<file path="src/rtl/conv_encoder_punct.sv">
// K=7 IEEE 802.11a convolutional encoder with per-frame puncturing (1/2, 2/3, 3/4) on AXI4-Stream.
// Optional feature macro CONV_ENC_RATE_CHECK_EN adds a sticky rate_err output for illegal RATE codes.
module conv_encoder_punct #(
  parameter int         WIDTH = 24,
  parameter logic [6:0] G0    = 7'o133,
  parameter logic [6:0] G1    = 7'o171,
  localparam int        CW    = $clog2(2*WIDTH+1)
) (
  input  logic               aclk,
  input  logic               aresetn,
  input  logic [WIDTH-1:0]   s_axis_tdata,
  input  logic [3:0]         s_axis_tuser,
  input  logic               s_axis_tlast,
  input  logic               s_axis_tvalid,
  output logic               s_axis_tready,
  output logic [2*WIDTH-1:0] m_axis_tdata,
  output logic [CW-1:0]      m_axis_tuser,
  output logic               m_axis_tlast,
  output logic               m_axis_tvalid,
  input  logic               m_axis_tready
`ifdef CONV_ENC_RATE_CHECK_EN
  ,
  output logic               rate_err
`endif
);

  localparam logic [3:0] RATE_6M  = 4'b1011;
  localparam logic [3:0] RATE_9M  = 4'b1111;
  localparam logic [3:0] RATE_12M = 4'b1010;
  localparam logic [3:0] RATE_18M = 4'b1110;
  localparam logic [3:0] RATE_24M = 4'b1001;
  localparam logic [3:0] RATE_36M = 4'b1101;
  localparam logic [3:0] RATE_48M = 4'b1000;
  localparam logic [3:0] RATE_54M = 4'b1100;

  localparam logic [CW-1:0] CNT_R12 = CW'(2*WIDTH);
  localparam logic [CW-1:0] CNT_R23 = CW'(3*WIDTH/2);
  localparam logic [CW-1:0] CNT_R34 = CW'(4*WIDTH/3);

  typedef enum logic [1:0] {PR_12, PR_23, PR_34} punct_e;

  function automatic punct_e rate_decode(input logic [3:0] code);
    case (code)
      RATE_48M:                             return PR_23;
      RATE_9M, RATE_18M, RATE_36M, RATE_54M: return PR_34;
      default:                              return PR_12;
    endcase
  endfunction

  logic [2*WIDTH-1:0] m_tdata_q;
  logic [CW-1:0]      m_tuser_q;
  logic               m_tlast_q;
  logic               m_tvalid_q;
  logic [5:0]         state_q;
  logic               frame_start_q;
  punct_e             rate_q;

  logic               accept;
  punct_e             rate_eff;
  logic [WIDTH+5:0]   ext;
  logic [WIDTH-1:0]   a_bits;
  logic [WIDTH-1:0]   b_bits;
  logic [2*WIDTH-1:0] tdata_d;
  logic [CW-1:0]      tuser_d;
  logic [5:0]         state_d;

  assign s_axis_tready = !m_tvalid_q || m_axis_tready;
  assign accept        = s_axis_tvalid && s_axis_tready;

  // Window bit 6 is the current input and bit 0 the oldest, so generator bit i taps window bit i.
  always_comb begin
    rate_eff = frame_start_q ? rate_decode(s_axis_tuser) : rate_q;
    ext      = {s_axis_tdata, state_q};
    a_bits   = '0;
    b_bits   = '0;
    for (int t = 0; t < WIDTH; t++) begin
      a_bits[t] = ^(ext[t +: 7] & G0);
      b_bits[t] = ^(ext[t +: 7] & G1);
    end
    tdata_d = '0;
    tuser_d = CNT_R12;
    case (rate_eff)
      PR_23: begin
        for (int p = 0; p < WIDTH/2; p++) begin
          tdata_d[3*p]   = a_bits[2*p];
          tdata_d[3*p+1] = b_bits[2*p];
          tdata_d[3*p+2] = a_bits[2*p+1];
        end
        tuser_d = CNT_R23;
      end
      PR_34: begin
        for (int q = 0; q < WIDTH/3; q++) begin
          tdata_d[4*q]   = a_bits[3*q];
          tdata_d[4*q+1] = b_bits[3*q];
          tdata_d[4*q+2] = a_bits[3*q+1];
          tdata_d[4*q+3] = b_bits[3*q+2];
        end
        tuser_d = CNT_R34;
      end
      default: begin
        for (int t = 0; t < WIDTH; t++) begin
          tdata_d[2*t]   = a_bits[t];
          tdata_d[2*t+1] = b_bits[t];
        end
      end
    endcase
    state_d = s_axis_tlast ? 6'd0 : s_axis_tdata[WIDTH-1 -: 6];
  end

  // Output register stage: loads on acceptance, holds under backpressure.
  always_ff @(posedge aclk or negedge aresetn) begin
    if (!aresetn) begin
      m_tdata_q     <= '0;
      m_tuser_q     <= '0;
      m_tlast_q     <= 1'b0;
      m_tvalid_q    <= 1'b0;
      state_q       <= '0;
      frame_start_q <= 1'b1;
      rate_q        <= PR_12;
    end else begin
      if (accept) begin
        m_tdata_q     <= tdata_d;
        m_tuser_q     <= tuser_d;
        m_tlast_q     <= s_axis_tlast;
        m_tvalid_q    <= 1'b1;
        state_q       <= state_d;
        frame_start_q <= s_axis_tlast;
        if (frame_start_q) rate_q <= rate_eff;
      end else if (m_axis_tready) begin
        m_tvalid_q <= 1'b0;
      end
    end
  end

  assign m_axis_tdata  = m_tdata_q;
  assign m_axis_tuser  = m_tuser_q;
  assign m_axis_tlast  = m_tlast_q;
  assign m_axis_tvalid = m_tvalid_q;

`ifdef CONV_ENC_RATE_CHECK_EN
  function automatic logic rate_legal(input logic [3:0] code);
    case (code)
      RATE_6M, RATE_9M, RATE_12M, RATE_18M,
      RATE_24M, RATE_36M, RATE_48M, RATE_54M: return 1'b1;
      default:                                return 1'b0;
    endcase
  endfunction

  logic rate_err_q;

  always_ff @(posedge aclk or negedge aresetn) begin
    if (!aresetn) begin
      rate_err_q <= 1'b0;
    end else if (accept && frame_start_q && !rate_legal(s_axis_tuser)) begin
      rate_err_q <= 1'b1;
    end
  end

  assign rate_err = rate_err_q;
`endif

endmodule
</file>
<file path="config.mk">
export PLATFORM = ihp-sg13g2
export DESIGN_NAME = conv_encoder_punct
export DESIGN_NICKNAME = d
export VERILOG_FILES = /design/src/rtl/conv_encoder_punct.sv
export SDC_FILE = /design/constraint.sdc
export NUM_CORES = 1
export LEC_CHECK = 0
export ABC_CLOCK_PERIOD_IN_PS = 1800
export BUFFER_PORTS_ARGS = -buffer_cell sg13g2_buf_2
export CAP_MARGIN = 20
export CORE_ASPECT_RATIO = 0.75
export CORE_MARGIN = 25
export CORE_UTILIZATION = 56
export CTS_CLUSTER_DIAMETER = 40
export DETAILED_ROUTE_END_ITERATION = 8
export MAX_ROUTING_LAYER = Metal4
export PLACE_DENSITY = 0.82
export SYNTH_ARGS = -nofsm -noshare
export SYNTH_HDL_FRONTEND = slang
export SYNTH_SLANG_ARGS = --single-unit
export TNS_END_PERCENT = 100
</file>
<file path="constraint.sdc">
create_clock -name aclk -period 1.8 [get_ports aclk]
set_clock_uncertainty 0.05 [all_clocks]
set_input_delay 0 -clock aclk [delete_from_list [all_inputs] [get_ports aclk]]
set_output_delay 0 -clock aclk [all_outputs]
set_load 0.02 [all_outputs]
</file>
==> results of run 1 <==
-- sequential cells by signal (all words and copies together) (netlist names) --
signal and count:
m_axis_tvalid 1, state_q 6, m_axis_tuser 3, m_axis_tdata 48
m_axis_tlast 1, frame_start_q 1, rate_q 2
-- cells in the mapped netlist, drive strengths merged --
master / n
a21oi: 7
nand3b: 2
nor2: 21
mux2: 5
or4: 1
dfrbpq: 62
nand4: 1
inv: 7
xor2: 17
buf: 38
xnor2: 95
a22oi: 27
and2: 3
nor3: 14
nand2: 34
nand3: 5
or2: 5
tielo: 1
nor4: 1
a221oi: 11
o21ai: 50
nand2b: 12
a21o: 12
or3: 1
-- through the flow --
stage                     hold WS, ns  cells  power, mW
after detailed placement        0.132    525       3.95
after CTS                     0.00895    567       5.05
after floorplan                0.0468    434       3.42
final                          0.0356    568       5.03
after global placement          0.123    525       3.91
after global routing           0.0240    568       5.27
-- timing repair --
action | 4_1_cts | 5_1_grt
hold buffers | 23 | 0
setup buffers | 0 | 1
setup endpoints to repair | 0 | 2
endpoints found under the hold margin | 28 | 0
resized for setup | 0 | 0
-- final cells by class --
cell class,count,area [um^2],area share
multi-input combinational,324,3690,0.426
sequential,62,3040,0.350
timing repair buffer,153,1480,0.171
clock buffer,17,392,0.0452
inverter,7,38.1,0.00440
tie,3,21.8,0.00251
clock inverter,2,10.9,0.00126
-- power by group through the flow --
stage                     Sequential (mW)  Clock (mW)  Combinational (mW)
after CTS                            2.47        1.07                1.50
after detailed placement             2.49           0                1.46
after global placement               2.48           0                1.43
after global routing                 2.51        1.14                1.63
after floorplan                      2.66           0               0.770
final                                2.47        1.06                1.50
-- worst paths after layout --
kind,slack (ns),depth (start not counted),endpoint
worst min register to register,0.23,1,m_axis_tuser[5]
worst max-delay path,0.23,6,m_axis_tdata[29]
max in group asynchronous,0.93,4,rate_q[1]
worst max register to register,0.23,6,m_axis_tdata[29]
min in group asynchronous,0.23,2,m_axis_tdata[39]
worst min-delay path,0.04,4,m_axis_tdata[13]
-- per-layer routing --
metal,vias up,track usage,wire (um)
Metal5,-,-,0
Metal4,0,0.00269,443
Metal3,71,0.155,8580
Metal2,1654,0.186,7880
Metal1,1792,-,-
-- cells by family after synthesis --
| logic type | synth area share |
|---|---|
| xor gates and xnor gates | 0.225 |
| AOI/OAI and AO/OA | 0.156 |
| and+or+nand+nor | 0.117 |
| DFF | 0.421 |
| buffers and inverters | 0.0673 |
| muxes | 0.0126 |
| other | 0.00101 |
-- critical path, stage by stage (launching register included) --
cell and delay [ns]:
dfrbpq_1 0.24, nor4_1 0.30, o21ai_1 0.17, nand2_1 0.17, buf_1 0.22, o21ai_1 0.11
a221oi_1 0.17
==> load_flow_metrics.sql, run 1 <==
INSERT INTO impl_metrics (metric_group, metric, value, unit) VALUES
('floorplanning', 'core.rowCount', '25', ''),
('floorplanning', 'design.portCount', '90', ''),
('route', 'totalWireLength', '16900', 'um'),
('worst_hold_path', 'worstHoldPathType', 'in2reg', ''),
('worst_hold_path', 'timing.hold.worst.start', 's_axis_tdata[7]', ''),
('run_status', 'failing_checks', 'max-fanout violations', ''),
('grt', 'grt_start_max_net_pins', '17', ''),
('route', 'post_drt_antenna_nets', '0', ''),
('yosys', 'synth.avg_cell_area', '16.7', 'um^2'),
('route', 'detailedRoute.firstPassIterationCount', '4', ''),
('floorplanning', 'chipWidth', '181', 'um'),
('layout', 'final_common_cell', 'xnor2_1', ''),
('timing', 'final.setup.tns', '0', 'ns'),
('power_and_ir_drop', 'sw_frac_of_total', '0.281', ''),
('route', 'post_drt_wl_per_cell', '29.8', 'um'),
('grt', 'first_global_vias', '3829', ''),
('placement', 'detailedPlace.worstSlack', '0.153', 'ns'),
('setup_path', 'crit_path_max_fanout', '8', ''),
('timing', 'timing_max_transition_violations_final', '0', ''),
('grt', 'grt_first_pass_wirelength', '25700', 'um'),
('yosys', 'share_of_the_synthesized_area_in_the_top_cell_type', '0.421', ''),
('timing', 'maxSlewHeadroom', '0.883', ''),
('timing', 'final_period_minus_worst_setup_slack', '1.57', 'ns'),
('timing', 'worst_slew_pin_slew', '0.293', 'ns'),
('layout', 'final_cell_mix', 'xnor2_1 (95), buf_2 (88), dfrbpq_1 (62)', ''),
('clock_network', 'ctsLongestPathBuffers', '2', ''),
('route', 'drt-vias-per-instance', '6.19', ''),
('layout', 'post_route_cells_drive_above_1_share', '0.195', ''),
('setup_path', 'start_kind', 'register', ''),
('yosys', 'synth_area_leader_cell', 'dfrbpq_1', ''),
('clock_network', 'clkTransAtPathRegs', '0.03', 'ns'),
('route', 'drc', '0', ''),
('floorplanning', 'dieArea', '26900', 'um^2'),
('route', 'detailroute.via_count', '3517', ''),
('placement', 'placedInstanceArea', '7880', 'um^2'),
('power_and_ir_drop', 'power.density', '580', 'nW/um^2'),
('clock_network', 'htree_levels', '4', ''),
('timing', 'final.setup.worst_slack', '0.227', 'ns'),
('layout', 'fillers', '558', ''),
('clock_network', 'cts_buffers', '17', ''),
('layout', 'antennaDiodeCount', '0', ''),
('run_status', 'run_status', 'finished, violations left', ''),
('power_and_ir_drop', 'combinationalPowerShare', '0.298', ''),
('setup_path', 'worst-endpoint-arrival', '1.71', 'ns'),
('yosys', 'synth.ff_latch_count', '62', ''),
('setup_path', 'path_class', 'reg2reg', ''),
('timing', 'number_of_setup_violations_in_the_final_report', '0', ''),
('yosys', 'synth_sequential_area_ratio', '0.421', ''),
('power_and_ir_drop', 'maximum_vdd_drop', '0.00577', 'V'),
('setup_path', 'launching_point_of_the_worst_reg2reg_path', 'frame_start_q', ''),
('floorplanning', 'core_footprint', '12300', 'um^2'),
('job', 'max_cap_violations', '0', ''),
('timing', 'fanout_violations', '1', ''),
('placement', 'placement.io_buffers', '86', ''),
('power_and_ir_drop', 'cellLeakagePower', '296', 'nW'),
('grt', 'grt_remaining_overflow', '0', ''),
('clock_network', 'number_of_clock_sinks', '62', ''),
('route', 'drtIter0Drc', '330', ''),
('floorplanning', 'tapcell.inserted', '0', ''),
('clock_network', 'tritoncts_clock_tree', 'done', ''),
('floorplanning', 'initial_utilization', '0.585', ''),
('yosys', 'postSynthCellCount', '432', ''),
('placement', 'place.detailed.hpwl', '13500', 'um'),
('setup_path', 'timing.critical_path.from', 'frame_start_q', ''),
('grt', 'overall_fraction_of_global_route_tracks_in_use', '0.118', ''),
('power_and_ir_drop', 'psw', '1.41', 'mW'),
('layout', 'area_overhead_of_the_layout_relative_to_synthesis', '20.1', '%'),
('yosys', 'post_synth_main_area_contributors', 'dfrbpq_1 (42%), xnor2_1 (19%), o21ai_1 (6.3%), a22oi_1 (4.1%), nand2_1 (3.4%)', ''),
('clock_network', 'clock_latency', '0.33', 'ns'),
('timing', 'final_hold_fails', '0', ''),
('yosys', 'ys_warn_count', '1', '');
Note: power is estimated with default switching activity, not from simulation.
==> run 2, diff against run 1 <==
Settings changed: ABC_AREA from default to 1, CORE_UTILIZATION 56 to 59, PLACE_DENSITY 0.82 to 0.83.
==> load_flow_metrics.sql, run 2 <==
INSERT INTO impl_metrics (metric_group, metric, value, unit) VALUES
('run_status', 'run_status', 'finished, violations left', ''),
('run_status', 'failing_checks', 'max-fanout violations', ''),
('floorplanning', 'tapcell.inserted', '0', ''),
('timing', 'final_hold_fails', '0', ''),
('clock_network', 'ctsLongestPathBuffers', '2', ''),
('layout', 'finish.utilization', '0.717', ''),
('power_and_ir_drop', 'power.clock.fraction', '0.307', ''),
('route', 'detailroute.via_count', '5373', ''),
('power_and_ir_drop', 'power.density', '555', 'nW/um^2'),
('route', 'post_drt_wl_per_cell', '25.3', 'um'),
('setup_path', 'worst-endpoint-arrival', '1.71', 'ns'),
('setup_path', 'path_class', 'reg2reg', ''),
('route', 'post_drt_antenna_nets', '0', ''),
('clock_network', 'post_cts.repair.setup_buffers', '0', ''),
('layout', 'post_layout_nonfiller_instances', '898', ''),
('yosys', 'synth.avg_cell_area', '12.1', 'um^2'),
('power_and_ir_drop', 'sw_frac_of_total', '0.285', ''),
('yosys', 'synth.ff_latch_count', '62', ''),
('setup_path', 'required_time_worst_endpoint', '1.93', 'ns'),
('timing', 'unrepaired_setup_endpoints_after_global_routing', 'no', ''),
('grt', 'overall_fraction_of_global_route_tracks_in_use', '0.134', ''),
('placement', 'detailedPlace.worstSlack', '0.268', 'ns'),
('clock_network', 'htree_levels', '4', ''),
('placement', 'place.detailed.hpwl', '17900', 'um'),
('setup_path', 'worst_r2r_path_depth', '12', ''),
('timing', 'maxSlewHeadroom', '0.860', ''),
('floorplanning', 'initial_utilization', '0.610', ''),
('timing', 'fanout_violations', '1', ''),
('worst_hold_path', 'worst_hold_path.num_cells', '6', ''),
('floorplanning', 'dieHeight', '159', 'um'),
('timing', 'final.setup.worst_slack', '0.215', 'ns'),
('power_and_ir_drop', 'combinationalPowerShare', '0.288', ''),
('yosys', 'synth_area_leader_cell', 'dfrbpq_1', ''),
('route', 'totalWireLength', '22700', 'um'),
('setup_path', 'critical_path.slowest_cell', 'dfrbpq_1', ''),
('yosys', 'postSynthCellCount', '772', ''),
('layout', 'final_cell_mix', 'nand2_1 (280), nand3_1 (102), buf_2 (91)', ''),
('layout', 'antennaDiodeCount', '0', ''),
('yosys', 'ys_warn_count', '1', ''),
('layout', 'final_common_cell', 'nand2_1', ''),
('yosys', 'postSynth.topFlopCell', 'dfrbpq_1', ''),
('placement', 'placed_cells_incl_taps', '862', ''),
('worst_hold_path', 'worstHoldPathType', 'in2reg', ''),
('layout', 'largest_register_ffs', '48', ''),
('yosys', 'netlist_top_cells_count', 'nand2_1 (280), nand3_1 (102), dfrbpq_1 (62), inv_1 (56), xnor2_1 (49)', ''),
('grt', 'first_global_vias', '5348', ''),
('power_and_ir_drop', 'cellLeakagePower', '345', 'nW'),
('grt', 'grt_first_pass_wirelength', '35600', 'um'),
('layout', 'area_overhead_of_the_layout_relative_to_synthesis', '17.5', '%'),
('setup_path', 'start_kind', 'register', ''),
('yosys', 'share_of_the_synthesized_area_in_the_top_cell_type', '0.325', ''),
('floorplanning', 'core_footprint', '15300', 'um^2'),
('clock_network', 'clock_latency', '0.29', 'ns'),
('power_and_ir_drop', 'seq_power_share', '0.405', ''),
('placement', 'weighted_congestion_at_the_end_of_routability_driven_global_placement', '0.693', ''),
('route', 'drtIter0Drc', '436', ''),
('timing', 'layout_worst_path_cycle_share', '0.881', ''),
('grt', 'grt_start_max_net_pins', '17', ''),
('power_and_ir_drop', 'psw', '1.74', 'mW'),
('timing', 'final_period_minus_worst_setup_slack', '1.59', 'ns'),
('layout', 'final_nets', '931', ''),
('power_and_ir_drop', 'design_power_total', '6.09', 'mW'),
('power_and_ir_drop', 'intPower', '4.35', 'mW'),
('clock_network', 'cts.root.buffer_cell', 'buf_8', ''),
('setup_path', 'cpPeakStageDelay', '0.22', 'ns'),
('layout', 'fillers', '748', ''),
('layout', 'post_route_cells_drive_above_1_share', '0.188', ''),
('yosys', 'yosysUniqueCellTypes', '25', ''),
('timing', 'final.setup.tns', '0', 'ns'),
('timing', 'timing_max_transition_violations_final', '0', ''),
('setup_path', 'crit_path_max_fanout', '8', ''),
('placement', 'placement.io_buffers', '86', ''),
('yosys', 'post-synth-top-count-cell', 'nand2_1', ''),
('power_and_ir_drop', 'maximum_vdd_drop', '0.0136', 'V'),
('clock_network', 'tritoncts_clock_tree', 'done', ''),
('yosys', 'post_synth_main_area_contributors', 'dfrbpq_1 (33%), nand2_1 (22%), nand3_1 (9.9%), xnor2_1 (7.6%), inv_1 (3.3%)', ''),
('clock_network', 'clkTransAtPathRegs', '0.03', 'ns'),
('clock_network', 'cts_buffers', '17', ''),
('timing', 'worst_slew_pin_slew', '0.352', 'ns'),
('setup_path', 'worstSetupEndpointType', 'register', ''),
('floorplanning', 'core.rowCount', '28', ''),
('timing', 'number_of_setup_violations_in_the_final_report', '0', ''),
('route', 'drt-vias-per-instance', '5.98', ''),
('setup_path', 'rrSetupSlack', '0.21', 'ns'),
('route', 'drc', '0', ''),
('floorplanning', 'design.portCount', '90', ''),
('yosys', 'synth_sequential_area_ratio', '0.325', ''),
('yosys', 'syn_area', '9340', 'um^2'),
('floorplanning', 'dieArea', '31000', 'um^2'),
('clock_network', 'number_of_clock_sinks', '62', ''),
('job', 'max_cap_violations', '0', ''),
('floorplanning', 'chipWidth', '195', 'um'),
('setup_path', 'crit_chain', 'inv_2 -> nand3_1 -> nand2_2 -> inv_1 -> nor2_1 -> buf_2 -> buf_2 -> buf_1 -> nand3_1 -> nand2_1 -> nor2_2 -> nor2b_2', ''),
('timing', 'maxClockFrequency', '631', 'MHz'),
('route', 'detailedRoute.firstPassIterationCount', '5', ''),
('grt', 'grt_remaining_overflow', '0', ''),
('grt', 'antenna_found_initial', '0', '');
run 2: changes by cell type after synthesis, sizes merged, moves of 10 or more:
cell	change
a22oi	-23
nand2	+272
a221oi	-11
nand3	+97
inv	+53
o21ai	-31
a21o	-10
nor2	+34
xnor2	-46
nor3	-14
nor2b	+15
run 2: area by class of cell:
cell class,instances,area (um^2),share of cell area
sequential,62,3040,0.277
clock inverter,2,10.9,0.000992
inverter,60,334,0.0304
clock buffer,17,749,0.0683
tie,3,21.8,0.00198
timing repair buffer,149,1400,0.128
multi-input combinational,605,5420,0.494
run 2: repair_timing:
action / in CTS / in global routing
hold buffers: 17 / 0
resized for setup: 0 / 0
setup endpoints to repair: 0 / 0
endpoints found under the hold margin: 15 / 0
run 2: worst paths after layout:
check / end / start
max in group asynchronous: m_axis_tdata[2] / aresetn
setup reg to reg: m_axis_tdata[30] / frame_start_q
setup / recovery: m_axis_tdata[30] / frame_start_q
hold reg to reg: m_axis_tuser[5] / m_axis_tuser[5]
min in group asynchronous: m_axis_tdata[30] / aresetn
hold / removal: m_axis_tdata[13] / s_axis_tdata[8]
run 2: power groups by stage:
stage | Sequential, mW | Combinational [mW] | Clock (mW)
floorplan | 2.66 | 1.02 | 0
global placement | 2.47 | 1.68 | 0
global route | 2.49 | 1.93 | 1.95
detailed placement | 2.48 | 1.72 | 0
finish | 2.47 | 1.76 | 1.87
CTS | 2.47 | 1.76 | 1.88
run 2: per-stage QoR:
| step | cell area (um^2) | hold WS [ns] |
|---|---|---|
| final | 11000 | 0.0676 |
| after global routing | 11000 | 0.0774 |
| after CTS | 11000 | 0.0670 |
| after detailed placement | 9930 | 0.164 |
| after global placement | 9930 | 0.157 |
| after floorplan | 9350 | 0.0470 |
run 2: layer usage:
layer | GRT usage | wire length (um)
Metal4 | 0.000701 | 1260
Metal3 | 0.161 | 10500
Metal5 | - | 0
Metal2 | 0.234 | 10900
run 2: worst max-delay path, delay by kind of cell, from the launching register on:
kind	cells	cell delay, ns
AND/OR/NAND/NOR	7	0.62
buffers and inverters	5	0.58
flip-flops	1	0.22
run 2: cell families after synthesis:
group	after synthesis	share of synthesized area
flops	62	0.325
simple gates	503	0.440
buf+inv	104	0.0937
xor+xnor	66	0.103
compound gates	36	0.0371
other cells	1	0.000777
==> run 3, diff against run 2 <==
Settings changed: ABC_CLOCK_PERIOD_IN_PS 1800 to 1700.
Clock period 1.8 ns to 1.7 ns, I/O delays scaled along.
==> load_flow_metrics.sql, run 3 (synthesis gave the netlist of run 2 again) <==
INSERT INTO impl_metrics (metric_group, metric, value, unit) VALUES
('run_status', 'run_status', 'finished, violations left', ''),
('run_status', 'failing_checks', 'max-fanout violations', ''),
('floorplanning', 'core.rowCount', '28', ''),
('route', 'drt-vias-per-instance', '5.95', ''),
('clock_network', 'clkTransAtPathRegs', '0.03', 'ns'),
('power_and_ir_drop', 'maximum_vdd_drop', '0.0160', 'V'),
('floorplanning', 'chipWidth', '195', 'um'),
('route', 'totalWireLength', '23100', 'um'),
('setup_path', 'start_kind', 'register', ''),
('layout', 'final_common_cell', 'nand2_1', ''),
('floorplanning', 'core_footprint', '15300', 'um^2'),
('timing', 'final.setup.tns', '0', 'ns'),
('floorplanning', 'initial_utilization', '0.610', ''),
('power_and_ir_drop', 'power.density', '586', 'nW/um^2'),
('setup_path', 'critical_path.slowest_cell', 'dlygate4sd3_1', ''),
('setup_path', 'cpPeakStageDelay', '0.40', 'ns'),
('timing', 'worst_slew_pin_slew', '0.413', 'ns'),
('layout', 'area_overhead_of_the_layout_relative_to_synthesis', '18.2', '%'),
('placement', 'placedInstanceArea', '9970', 'um^2'),
('clock_network', 'cts_buffers', '17', ''),
('setup_path', 'worstSetupEndpointType', 'register', ''),
('route', 'post_drt_antenna_nets', '0', ''),
('layout', 'largest_register_ffs', '48', ''),
('clock_network', 'number_of_clock_sinks', '62', ''),
('grt', 'grt_first_pass_wirelength', '36300', 'um'),
('timing', 'final_period_minus_worst_setup_slack', '1.63', 'ns'),
('layout', 'layout.cell_area.non_filler', '11000', 'um^2'),
('grt', 'first_global_vias', '5516', ''),
('layout', 'final_nets', '938', ''),
('route', 'wl_metal4', '1280', 'um'),
('route', 'post_drt_wl_per_cell', '25.5', 'um'),
('grt', 'overall_fraction_of_global_route_tracks_in_use', '0.137', ''),
('route', 'drc', '0', ''),
('setup_path', 'worst-endpoint-arrival', '1.76', 'ns'),
('setup_path', 'crit_chain', 'nand2b_1 -> nand2_2 -> buf_1 -> buf_2 -> buf_1 -> buf_1 -> nand2_1 -> o21ai_1 -> dlygate4sd3_1', ''),
('timing', 'timing.hold.ws', '0.0303', 'ns'),
('grt', 'grt_start_max_net_pins', '17', ''),
('timing', 'fanout_violations', '1', ''),
('route', 'top_layer', 'Metal4', ''),
('timing', 'maxSlewHeadroom', '0.835', ''),
('floorplanning', 'tapcell.inserted', '0', ''),
('timing', 'layout_worst_path_cycle_share', '0.961', ''),
('worst_hold_path', 'worstHoldPathType', 'in2reg', ''),
('clock_network', 'tritoncts_clock_tree', 'done', ''),
('setup_path', 'required_time_worst_endpoint', '1.83', 'ns'),
('grt', 'grt_remaining_overflow', '0', ''),
('floorplanning', 'design.portCount', '90', ''),
('layout', 'antennaDiodeCount', '0', ''),
('setup_path', 'crit_path_max_fanout', '8', ''),
('timing', 'timing_max_transition_violations_final', '0', ''),
('clock_network', 'ctsLongestPathBuffers', '2', ''),
('setup_path', 'path_class', 'reg2reg', ''),
('setup_path', 'timing.critical_path.mode_cell', 'buf_1', ''),
('floorplanning', 'dieArea', '31000', 'um^2'),
('route', 'routed-wl-metal3', '10700', 'um'),
('layout', 'final_cell_mix', 'nand2_1 (279), nand3_1 (102), buf_2 (89)', ''),
('clock_network', 'htree_levels', '4', ''),
('timing', 'unrepaired_setup_endpoints_after_global_routing', 'no', ''),
('placement', 'placement.io_buffers', '86', ''),
('floorplanning', 'dieHeight', '159', 'um'),
('power_and_ir_drop', 'cellLeakagePower', '341', 'nW'),
('timing', 'final_hold_fails', '0', ''),
('route', 'detailroute.via_count', '5385', ''),
('clock_network', 'clock_latency', '0.30', 'ns'),
('timing', 'number_of_setup_violations_in_the_final_report', '0', ''),
('route', 'routedLengthmetal2', '11200', 'um'),
('grt', 'antenna_found_initial', '0', ''),
('clock_network', 'cts.root.buffer_cell', 'buf_8', ''),
('placement', 'place.detailed.hpwl', '18200', 'um'),
('layout', 'post_route_cells_drive_above_1_share', '0.186', ''),
('route', 'detailedRoute.firstPassIterationCount', '5', ''),
('job', 'max_cap_violations', '0', ''),
('placement', 'weighted_congestion_at_the_end_of_routability_driven_global_placement', '0.667', ''),
('timing', 'maxClockFrequency', '612', 'MHz'),
('route', 'drtIter0Drc', '457', ''),
('layout', 'finish.utilization', '0.721', '');
-- run 3: final cells by class --
| type | instances | area, um^2 |
|---|---|---|
| Fill cell | 751 | 4260 |
| Clock buffer | 17 | 749 |
| Timing Repair Buffer | 156 | 1460 |
| Multi-Input combinational cell | 605 | 5420 |
| Sequential cell | 62 | 3040 |
| Tie cell | 3 | 21.8 |
| Inverter | 60 | 334 |
| Clock inverter | 2 | 10.9 |
-- run 3: what timing repair did --
action                     in CTS  in global routing
hold endpoints to repair       13                  0
setup buffers                   0                  0
gates resized for setup         0                  1
setup endpoints to repair       0                  3
hold buffers                   18                  0
-- run 3: power breakdown --
group / total, mW / switching (mW) / internal [mW]
Clock: 1.98 / 0.572 / 1.41
Sequential: 2.61 / 0.135 / 2.48
Combinational: 1.86 / 1.14 / 0.725
-- run 3: routing by layer --
layer,up-vias,global-route usage
Metal5,-,-
Metal4,0,0.00477
Metal3,255,0.163
Metal2,2433,0.236
Metal1,2697,-
-- run 3: worst paths after layout --
check	depth (start not counted)	from	end	slack, ns
min in group asynchronous	2	aresetn	m_axis_tdata[28]	0.21
worst min register to register	1	m_axis_tuser[5]	m_axis_tuser[5]	0.24
max in group asynchronous	4	aresetn	m_axis_tdata[11]	0.79
worst max register to register	9	m_axis_tvalid	state_q[2]	0.07
worst min-delay path	4	s_axis_tvalid	m_axis_tdata[14]	0.03
worst max-delay path	9	m_axis_tvalid	state_q[2]	0.07
-- run 3: per-stage QoR --
| stage | power [mW] | setup WS, ns | cells |
|---|---|---|---|
| 5_1_grt | 6.75 | 0.00650 | 905 |
| 3_5_place_dp | 4.45 | 0.164 | 868 |
| 4_1_cts | 6.48 | 0.0404 | 905 |
| 3_3_place_gp | 4.39 | 0.273 | 867 |
| 2_1_floorplan | 3.89 | 0.545 | 774 |
| 6_report | 6.46 | 0.0664 | 905 |
-- run 3: critical path: cells and delay by family (launching register included) --
kind | cells | cell delay [ns]
buffers and inverters | 5 | 0.92
and+or+nand+nor | 3 | 0.30
DFF | 1 | 0.18
AOI/OAI and AO/OA | 1 | 0.05
